==> src/rtl/alarm_clock_pkg.sv <==
// Shared types and field limits for the alarm clock controller.
package alarm_clock_pkg;

    localparam int unsigned HH_W   = 5;
    localparam int unsigned MS_W   = 6;
    localparam int unsigned RING_W = 8;
    localparam int unsigned HH_MAX = 23;
    localparam int unsigned MM_MAX = 59;
    localparam int unsigned SS_MAX = 59;

    typedef enum logic [2:0] {
        RUN      = 3'd0,
        SET_T_HH = 3'd1,
        SET_T_MM = 3'd2,
        SET_A_HH = 3'd3,
        SET_A_MM = 3'd4
    } mode_e;

endpackage

==> src/rtl/alarm_clock_ctrl_wrap_counter.sv <==
// Modular up-counter 0..MAX with synchronous clear; wrap flags the terminal count.
module wrap_counter #(
    parameter int unsigned W   = 6,
    parameter int unsigned MAX = 59
) (
    input  logic         clk,
    input  logic         rst,
    input  logic         en,
    input  logic         clr,
    output logic [W-1:0] q,
    output logic         wrap
);

    assign wrap = (q == W'(MAX));

    always_ff @(posedge clk or posedge rst) begin
        if (rst) begin
            q <= '0;
        end else if (clr) begin
            q <= '0;
        end else if (en) begin
            q <= wrap ? '0 : q + W'(1);
        end
    end

endmodule

==> src/rtl/alarm_clock_ctrl.sv <==
// Alarm clock sequencer: timekeeping carry chain, set-mode FSM, alarm compare and ring timeout.
module alarm_clock_ctrl
    import alarm_clock_pkg::*;
#(
    parameter int unsigned RING_SECS = 60
) (
    input  logic            clk,
    input  logic            rst,
    input  logic            tick_1s,
    input  logic            btn_mode,
    input  logic            btn_inc,
    output logic [HH_W-1:0] time_hh,
    output logic [MS_W-1:0] time_mm,
    output logic [MS_W-1:0] time_ss,
    output logic [HH_W-1:0] alarm_hh,
    output logic [MS_W-1:0] alarm_mm,
    output logic            alarm_armed,
    output logic            ring,
    output logic [2:0]      mode
);

    mode_e             state;
    logic [RING_W-1:0] ring_cnt;

    logic inc_evt, time_run, enter_set_t;
    logic ss_en, mm_en, hh_en, ahh_en, amm_en;
    logic ss_wrap, mm_wrap, hh_wrap, ahh_wrap_unused, amm_wrap_unused;
    logic ss_carry, mm_carry;
    logic trigger, stop;
    logic [MS_W-1:0] mm_next;
    logic [HH_W-1:0] hh_next;

    // btn_mode has priority over btn_inc in the same cycle
    assign inc_evt     = btn_inc & ~btn_mode;
    assign time_run    = (state == RUN) | (state == SET_A_HH) | (state == SET_A_MM);
    assign enter_set_t = (state == RUN) & btn_mode & ~ring;

    assign ss_en    = tick_1s & time_run;
    assign ss_carry = ss_en & ss_wrap;
    assign mm_carry = ss_carry & mm_wrap;
    assign mm_en    = ss_carry | ((state == SET_T_MM) & inc_evt);
    assign hh_en    = mm_carry | ((state == SET_T_HH) & inc_evt);
    assign ahh_en   = (state == SET_A_HH) & inc_evt;
    assign amm_en   = (state == SET_A_MM) & inc_evt;

    // Time value that a tick at ss=59 would produce, for the alarm compare
    assign mm_next = mm_wrap ? '0 : time_mm + MS_W'(1);
    assign hh_next = !mm_wrap ? time_hh : (hh_wrap ? '0 : time_hh + HH_W'(1));

    assign trigger = (state == RUN) & alarm_armed & tick_1s & ss_wrap
                   & (mm_next == alarm_mm) & (hh_next == alarm_hh);
    assign stop    = (state == RUN) & (btn_mode | (inc_evt & alarm_armed));

    wrap_counter #(.W(MS_W), .MAX(SS_MAX)) u_ss (
        .clk(clk), .rst(rst), .en(ss_en), .clr(enter_set_t), .q(time_ss), .wrap(ss_wrap)
    );
    wrap_counter #(.W(MS_W), .MAX(MM_MAX)) u_mm (
        .clk(clk), .rst(rst), .en(mm_en), .clr(1'b0), .q(time_mm), .wrap(mm_wrap)
    );
    wrap_counter #(.W(HH_W), .MAX(HH_MAX)) u_hh (
        .clk(clk), .rst(rst), .en(hh_en), .clr(1'b0), .q(time_hh), .wrap(hh_wrap)
    );
    wrap_counter #(.W(MS_W), .MAX(MM_MAX)) u_amm (
        .clk(clk), .rst(rst), .en(amm_en), .clr(1'b0), .q(alarm_mm), .wrap(amm_wrap_unused)
    );
    wrap_counter #(.W(HH_W), .MAX(HH_MAX)) u_ahh (
        .clk(clk), .rst(rst), .en(ahh_en), .clr(1'b0), .q(alarm_hh), .wrap(ahh_wrap_unused)
    );

    // Mode sequencing, arm toggle and ring timeout
    always_ff @(posedge clk or posedge rst) begin
        if (rst) begin
            state       <= RUN;
            alarm_armed <= 1'b0;
            ring        <= 1'b0;
            ring_cnt    <= '0;
        end else begin
            case (state)
                RUN:      if (btn_mode && !ring) state <= SET_T_HH;
                SET_T_HH: if (btn_mode) state <= SET_T_MM;
                SET_T_MM: if (btn_mode) state <= SET_A_HH;
                SET_A_HH: if (btn_mode) state <= SET_A_MM;
                SET_A_MM: if (btn_mode) state <= RUN;
                default:  state <= RUN;
            endcase

            if ((state == RUN) && inc_evt) begin
                alarm_armed <= ~alarm_armed;
            end

            if (stop) begin
                ring     <= 1'b0;
                ring_cnt <= '0;
            end else if (trigger) begin
                ring     <= 1'b1;
                ring_cnt <= RING_W'(RING_SECS);
            end else if (ring && tick_1s) begin
                ring_cnt <= ring_cnt - RING_W'(1);
                if (ring_cnt <= RING_W'(1)) begin
                    ring <= 1'b0;
                end
            end
        end
    end

    assign mode = 3'(state);

endmodule
==> config.mk <==
export PLATFORM = asap7
export DESIGN_NAME = alarm_clock_ctrl
export DESIGN_NICKNAME = d
export VERILOG_FILES = /design/src/rtl/alarm_clock_pkg.sv /design/src/rtl/alarm_clock_ctrl_wrap_counter.sv /design/src/rtl/alarm_clock_ctrl.sv
export SDC_FILE = /design/constraint.sdc
export NUM_CORES = 1
export LEC_CHECK = 0
export ABC_CLOCK_PERIOD_IN_PS = 470
export BUFFER_PORTS_ARGS = -buffer_cell BUFx2_ASAP7_75t_R
export CAP_MARGIN = 20
export CORE_ASPECT_RATIO = 1.2
export CORE_MARGIN = 1.2
export CORE_UTILIZATION = 50
export CORNER = BC
export CTS_BUF_LIST = BUFx8_ASAP7_75t_R
export CTS_CLUSTER_SIZE = 16
export DETAILED_ROUTE_END_ITERATION = 8
export HOLD_SLACK_MARGIN = 10.0
export PLACE_DENSITY = 0.68
export SLEW_MARGIN = 20
export SYNTH_ARGS = -nofsm -noshare
export SYNTH_HDL_FRONTEND = slang
export SYNTH_SLANG_ARGS = --single-unit
export TNS_END_PERCENT = 100
==> constraint.sdc <==
# times in ps, capacitances in fF
create_clock -name clk -period 470 [get_ports clk]
set_input_delay 23.5 -clock clk [delete_from_list [all_inputs] [get_ports clk]]
set_output_delay 23.5 -clock clk [all_outputs]
set_load 10 [all_outputs]
==> results.txt, run 1 <==
The TritonCTS buffer count came out at 5. The switching power as a share of total power came out at 49.0%. The core outline area is 76.0 um^2. Across the VDD grid, the largest voltage drop is between 0.003 and 0.004 V.

The share of post-route cells with drive strength above 1 is 33.3%. The worst clock skew is 2.47 ps. The sink count of the clock tree came out at 41. The total power consumption of the routed design came out at 876 uW. The maximum number of pins on one net before global-route repair is 18. Across the whole layout, storage elements account for 15.5 um^2. Subtracting the final worst setup slack from the clock period gives 247 ps. The number of max-slew violations in the final report came out at 0. Using the TritonRoute via totals, the vias-per-cell ratio works out to 6.60. The combinational fraction of design power is 60.9%. The critical path capture point type is a register. The instance count of the mapped netlist is 285. The worst setup path is launched from a register.

Setup repair after global routing left no endpoint under its margin. Setup violations remaining at the end of the flow were counted as 0. The total length of routed M4 wires is approximately 45 um. Sequential cells burn 26.8% of the power. The upper clock frequency limit is a little over 4000 MHz. The first global-routing pass estimated 1270 um of wire.

The final-layout fill cell count is roughly 440. The share of total power in the clock network is between 10% and 20%. The clock insertion delay at the later pin of the skew report came out at 37 ps. The number of rows created at floorplan is 35. The register clock-pin slew on the reported worst setup and hold paths is 13 ps. The number of hold violations in the final report is 0. The arrival time reported for the critical path endpoint is around 280 ps. The post-detailed-route DRC marker count is 0. The maximum fanout count along the critical path is 5. After global routing the overflow that remains totals 0.

The total number of vias came out at 2876. Summed over all nets, the switching power comes to about 430 uW. The type of the most critical hold path is input port to async pin. The routed design has 744 um of wire.

The number of diodes added for antenna fixing is 0. The TritonCTS clock tree is built. The number of distinct library cells after synthesis came out at 33. The total length of routed M3 wires came out at 380 um. The maximum level of the CTS H-tree came out at 2. The global router's overall resource usage came out at 7.38%. The cell that appears most often on the critical path is OR5x1_ASAP7_75t_R. The number of post-CTS setup repair buffers is 0. The sequential element share of the synthesized area is a little under 40%.

The flow ran to the end, and the final reports show no timing, DRC or antenna violations. The final weighted congestion in routability-driven placement is around 0.54. The critical path goes through OR4x1 -> OR3x2 -> OR5x1 -> OR3x1 -> OR5x1 -> OA211x2. The reg-to-reg setup timing slack is between 200 and 250 ps.

The detailed placer's ending HPWL came out at 592 um. The internal cell power came out at 447 uW. The worst register-to-register path begins at u_ss.q[1].

The slowest stage of the critical path is the DFFASRHQNx1_ASAP7_75t_R cell. After layout, the worst setup slack is 223 ps. The largest single stage delay on the critical path is 54 ps. The starting utilization of the core area came out at roughly half. The post-route cell area is 47.1 um^2. Each instance of the synthesized netlist takes up on average roughly 0.14 um^2. After detailed routing, the average wire length per cell comes to ~1.7 um.

The relative slew slack is just over 80%. Summing every instance area after synthesis gives 39.4 um^2. The cell chosen for the clock root is BUFx8_ASAP7_75t_R. The multi-input combinational cell area is 21.5 um^2. The warning count from the yosys run is 1. The register bit count reported by yosys is between 40 and 50.

The max-cap violation count is 0. The power per cell area is 18600 mW/mm^2. The relative area change from synthesis to final layout came out at 19.4%. Summed over all failing endpoints, the final setup total negative slack is 0 ps. Dividing the final minimum period by the clock period gives 52.5%. The number of antenna-violating nets in the routed design came out at 0.

Summing all placed instances gives a cell area of ~46 um^2. The post-route M2 wirelength came out at approximately 300 um. The height of the chip is 12.1 um. The count of cells along the worst register-to-register path came out at 6. The pin slew with the least headroom to its limit came out at 62.3 ps. The largest buffer count on any clock path came out at 2. For this design the static power due to leakage is between 0.02 and 0.03 uW. The number of global-route vias before repair was 2742.

Input and output buffers added on the ports amount to 37. The area of the die is 127 um^2. The first detailed-routing pass took 3 iterations. The critical path required time came out at between 500 and 600 ps.

The endpoint identified for the worst register-to-register timing path is ring_cnt[0]. The number of top-level design ports is 38. The iteration-0 DRC count of the detailed router came out at 69.

The pre-CTS worst setup slack came out at 227 ps. The post-layout net count came out at 370. The setup path with the least slack is of type register to register.

The width of the die is 10.5 um.
-- per-layer routing --
layer  track usage, %  vias to the layer above  part of all wire (%)
M6                  0                        0                     0
M4               1.77                       25                   6.0
M7                  0                        -                     0
M1                  -                     1103                     -
M2               16.6                     1617                    40
M5               1.93                        0                   3.0
M3               15.5                      131                    51
-- cell type report --
class	instances	share of cell area, %
Tie cell	41	3.81
Clock buffer	6	2.23
Inverter	38	3.59
Sequential cell	41	33.0
Timing Repair Buffer	41	7.03
Multi-Input combinational cell	197	45.6
Tap cell	70	4.34
Clock inverter	2	0.341
-- critical path: cells and delay by family (launching register included) --
kind,cells,cell delay [ps]
compound gates,1,26
flops,1,54
simple gates,5,161
-- Yosys cell counts, drive strengths merged --
cell	count	area [um^2]
DFFASRHQN	41	15.5
INV	38	1.69
XNOR2	25	4.04
AND3	21	1.84
AO21	20	1.75
OR3	17	1.50
OA21	16	1.63
NAND2	14	1.22
AND2	13	1.14
OR4	10	1.02
BUF	8	0.671
OA211	7	0.816
OAI21	7	0.816
OR2	7	0.700
NOR2	6	0.525
NOR3	6	0.962
AND4	5	0.510
AO22	5	0.656
OR5	4	0.467
AND5	3	0.350
AOI21	3	0.350
XOR2	3	0.481
AO221	2	0.292
AO32	1	0.117
AOI22	1	0.146
OA33	1	0.146
TIEHI	1	0.0437
-- worst max path at each step --
stage	startpoint	end	slack (ps)	cells past startpoint
global placement	u_mm.q[0]	ring_cnt[3]	228	6
CTS	u_ss.q[1]	ring_cnt[0]	225	6
detailed placement	u_ss.q[1]	ring_cnt[0]	227	6
floorplan	u_mm.q[3]	ring_cnt[0]	230	6
global route	u_mm.q[0]	ring_cnt[3]	217	6
finish	u_ss.q[1]	ring_cnt[0]	223	6
-- power by group through the flow --
stage / logic (uW) / registers (uW) / clock network [uW]
CTS: 536 / 235 / 108
global route: 553 / 239 / 112
detailed placement: 534 / 237 / 0
global placement: 531 / 237 / 0
finish: 534 / 235 / 107
floorplan: 499 / 206 / 0
-- sequential cells by signal, summed over array words and instances, names as in the netlist --
register / flops
alarm_armed: 1
u_amm.q: 6
ring: 1
u_hh.q: 5
mode: 3
u_mm.q: 6
u_ss.q: 6
u_ahh.q: 5
ring_cnt: 8
-- metrics by stage --
step / utilization, % / std cells / hold WS, ps
after floorplan: - / 325 / 28.0
after global placement: 59.5 / 424 / 46.2
after detailed placement: 60.1 / 426 / 37.8
after CTS: 61.9 / 436 / 10.9
after global routing: 61.9 / 436 / 10.4
final: 61.9 / 436 / 10.5
-- cell usage in the layout, fill, tap and decap left out, types with 6 or more instances in the layout --
| cell type | n |
|---|---|
| AO21x1_ASAP7_75t_R | 20 |
| AND2x2_ASAP7_75t_R | 13 |
| AND3x1_ASAP7_75t_R | 21 |
| BUFx8_ASAP7_75t_R | 6 |
| OR3x1_ASAP7_75t_R | 16 |
| DFFASRHQNx1_ASAP7_75t_R | 41 |
| NOR3x1_ASAP7_75t_R | 6 |
| OR4x1_ASAP7_75t_R | 10 |
| OA21x2_ASAP7_75t_R | 16 |
| OR2x2_ASAP7_75t_R | 6 |
| OA211x2_ASAP7_75t_R | 7 |
| OAI21x1_ASAP7_75t_R | 7 |
| XNOR2x2_ASAP7_75t_R | 23 |
| TIEHIx1_ASAP7_75t_R | 41 |
| NAND2x1_ASAP7_75t_R | 14 |
| NOR2x1_ASAP7_75t_R | 6 |
| INVx1_ASAP7_75t_R | 36 |
| BUFx2_ASAP7_75t_R | 39 |
-- kinds of logic after synthesis --
| logic type | share of synthesized area, % |
|---|---|
| DFF | 39.4 |
| AOI/OAI and AO/OA | 17.0 |
| buffers and inverters | 5.99 |
| and+or+nand+nor | 26.0 |
| other | 0.111 |
| xor gates and xnor gates | 11.5 |
-- timing repair --
action,4_1_cts,5_1_grt
hold buffers,2,0
setup endpoints to repair,0,0
endpoints found under the hold margin,8,0
gates resized for setup,0,0
Note: power is estimated with default switching activity, not from simulation.
==> run 2: changes to the inputs <==
- ABC_CLOCK_PERIOD_IN_PS: 470 -> 200
- PLACE_DENSITY: 0.68 -> 0.71
- clock period: 470 -> 200 ps (I/O delays scaled with it)
==> run 2 against run 1 <==
Compared with the run above: the flow now finishes with violations (negative setup slack); global-route usage increased by 0.75 points; register-to-register slack got worse by 250 ps; clock skew is 0.41 ps lower; non-clock buffer count up 73; clock-buffer cell count shrank 1; worst hold slack improved by 4.1 ps; flip-flop and latch count did not move; cell area grew 16%; wire length increased by 12%; sequential share of layout area shrank 4.5 points; critical endpoint unchanged; highest routed layer unchanged.
==> results.txt, run 2 (same netlist as run 1, synthesis figures left out) <==
The run finished, with violations left. The checks that failed: negative setup slack. The total length of routed M4 wires is 69 um (+53%). The minimum clock period after layout came out at 228 ps (-18.6 ps).

The wire length reported by the detailed router came out at 836 um (+12%). The final-layout fill cell count was 441 (+0.68%). The first-pass GRT wire length is 1380 um (+8.9%). The maximum fanout count along the critical path came out at 5 (unchanged). The largest buffer count on any clock path is 2 (unchanged). The number of diodes added for antenna fixing came out at 0 (unchanged). The slowest stage cell on the critical path is DFFASRHQNx1_ASAP7_75t_R. The relative slew slack is 67.2% (-13 points). The pin slew with the least headroom to its limit is 105 ps (+42.8 ps). The max-cap violation count is 0 (unchanged).

The non-filler instance count after layout came out at 509 (+17%). The critical setup path kind is register to register. The total length of routed M3 wires is 453 um (+19%). The relative area change from synthesis to final layout came out at 38.3%.

The final weighted congestion in routability-driven placement came out at 0.564 (+4.3%). The first-pass iteration count of the detailed router is 4 (+1). Setup repair after global routing could not meet its margin everywhere. The global router's overall resource usage is 8.14% (+0.75 points).

The post-detailed-route wirelength per cell came out at 1.64 um (-3.7%). The post-route cell area was 54.5 um^2 (+16%). The number of top-level design ports is 38 (unchanged). The clock insertion delay at the later pin of the skew report came out at 37 ps (about the same). In the layout the commonest cells are BUFx3_ASAP7_75t_R (65), BUFx2_ASAP7_75t_R (42), DFFASRHQNx1_ASAP7_75t_R (41), TIEHIx1_ASAP7_75t_R (41), INVx1_ASAP7_75t_R (29). The final global-route overflow total came out at 0 (unchanged). The height of the chip came out at 12.1 um (unchanged). The worst hold path belongs to the class input port to register. The cell chosen for the clock root is BUFx8_ASAP7_75t_R. The sink count of the clock tree came out at 41 (unchanged).

The flip-flop count of the largest register, all copies and words added came out at 8 (unchanged). The upper clock frequency limit is 4390 MHz (+8.1%). The peak supply drop is 0.0117 V (+220%). The total number of vias came out at 3220 (+12%). The number of hold violations in the final report is 0 (unchanged).

The beginning of the worst hold path is btn_mode. The maximum level of the CTS H-tree was 2 (unchanged). The post-layout net count came out at 443 (+20%). The worst setup path is launched from a register. The width of the die came to 10.5 um (unchanged). The post-detailed-route DRC marker count came to 0 (unchanged). The total negative setup slack came out at -328 ps (-328 ps). The number of global-route vias before repair came to 3064 (+12%). The signal on the critical path passes through BUFx6f -> NOR2x1 -> AND3x1 -> AO221x1 -> XNOR2x2 -> OR5x1 -> OA211x2.

TritonCTS built the clock tree. The static leakage came out at 0.0338 uW (+35%). The number of rows created at floorplan is 35 (unchanged). The area of the die is 127 um^2 (unchanged). The library cell used most frequently in the layout, excluding fill and tap cells, is BUFx3_ASAP7_75t_R. The detailed placer's ending HPWL is 649 um (+9.7%). The pre-CTS worst setup slack came out at -29.4 ps (-256 ps). The biggest cell delay along the critical path is 46 ps (-7 ps).

In this run the critical register-to-register path is captured at ring_cnt[0]. The critical path capture point type is a register. The power per cell area is 44200 mW/mm^2 (+140%). The vias per cell is 6.33 (-4.1%). The cell area after placement is 50.9 um^2 (+11%).

The critical path required time was 233 ps (-269 ps). The count of input and output buffers is 37 (unchanged). The fraction of the cycle the final worst path needs is 114% (+62 points). The number of max-slew violations in the final report is 0 (unchanged). The reg-to-reg setup timing slack was -28 ps (-251 ps). The TritonCTS buffer count came to 5 (unchanged). The register with the most flip-flops is ring_cnt. The post-route M2 wirelength is 292 um (-1.4%). The total instance count after detailed placement is 485 (+14%). The iteration-0 DRC count of the detailed router came to 65 (-5.8%). Along the worst hold path, the cell count comes to 4. The startpoint identified for the worst register-to-register timing path is u_mm.q[0]. The count of cells along the worst register-to-register path is 7 (+1). The number of antenna-violating nets in the routed design is 0 (unchanged).

The setup-violating endpoint count in the final report was 23 (+23). The starting utilization of the core area is 51.8% (unchanged). The post-layout worst setup margin is -28.0 ps (-251 ps). The share of post-route cells with drive strength above 1 came out at 48.7% (+15 points). The register clock-pin slew on the reported worst setup and hold paths came to 14 ps (+2 ps).

The maximum number of pins on one net before global-route repair came to 26 (+8). The worst clock skew was 2.06 ps (-0.411 ps). The core outline area came out at 76.0 um^2 (unchanged).

The capture endpoint of the worst hold path is mode[1]. The arrival time reported for the critical path endpoint is 261 ps (-17 ps).
[run 2: metal layers]
metal	vias up	track usage, %	share of wire, %
M3	176	18.4	54
M6	0	0	0
M1	1249	-	-
M5	0	1.87	2.5
M2	1768	17.3	35
M7	-	0	0
M4	27	1.61	8.3
[run 2: area by class of cell]
class                           instances  area, um^2  area share, %
Sequential cell                        41        15.5           28.5
Clock inverter                          3       0.248          0.455
Timing Repair Buffer                  114        9.77           17.9
Tie cell                               41        1.79           3.29
Inverter                               38        1.82           3.34
Tap cell                               70        2.04           3.74
Clock buffer                            5       0.875           1.60
Multi-Input combinational cell        197        22.4           41.1
[run 2: stage by stage]
step           hold slack, ps  util (%)  power [uW]
3_3_place_gp             33.8      67.0        2080
5_1_grt                  15.5      71.7        2490
3_5_place_dp             33.7      67.0        2080
6_report                 14.6      71.7        2410
4_1_cts                  13.4      70.7        2380
2_1_floorplan            14.5         -        1670
[run 2: what timing repair did]
item | CTS | global route
setup endpoints to repair | 27 | 29
endpoints found under the hold margin | 20 | 0
setup buffers | 7 | 4
cloned | 0 | 0
hold buffers | 5 | 0
resized for setup | 10 | 9
pin swaps | 22 | 19
[run 2: report_power, final]
part | switching, uW | total [uW] | internal (uW)
Sequential | 106 | 491 | 385
Clock | 120 | 243 | 123
Combinational | 895 | 1680 | 783
[run 2: worst max-delay path by stage]
stage | from | to | slack, ps
6_report | u_mm.q[0] | ring_cnt[0] | -28
5_1_grt | u_mm.q[0] | ring_cnt[0] | -33
4_1_cts | u_mm.q[0] | ring_cnt[1] | -29
3_5_place_dp | u_mm.q[0] | ring_cnt[1] | -29
3_3_place_gp | u_mm.q[0] | ring_cnt[1] | -28
2_1_floorplan | u_mm.q[4] | ring_cnt[0] | -28
[run 2: critical path, delay by kind of cell, from the launching register on]
family	cells	cell delay, ps
flip-flops	1	46
AND/OR/NAND/NOR	3	78
XOR/XNOR	1	27
AO/OA/AOI/OAI	2	52
buffers and inverters	1	18
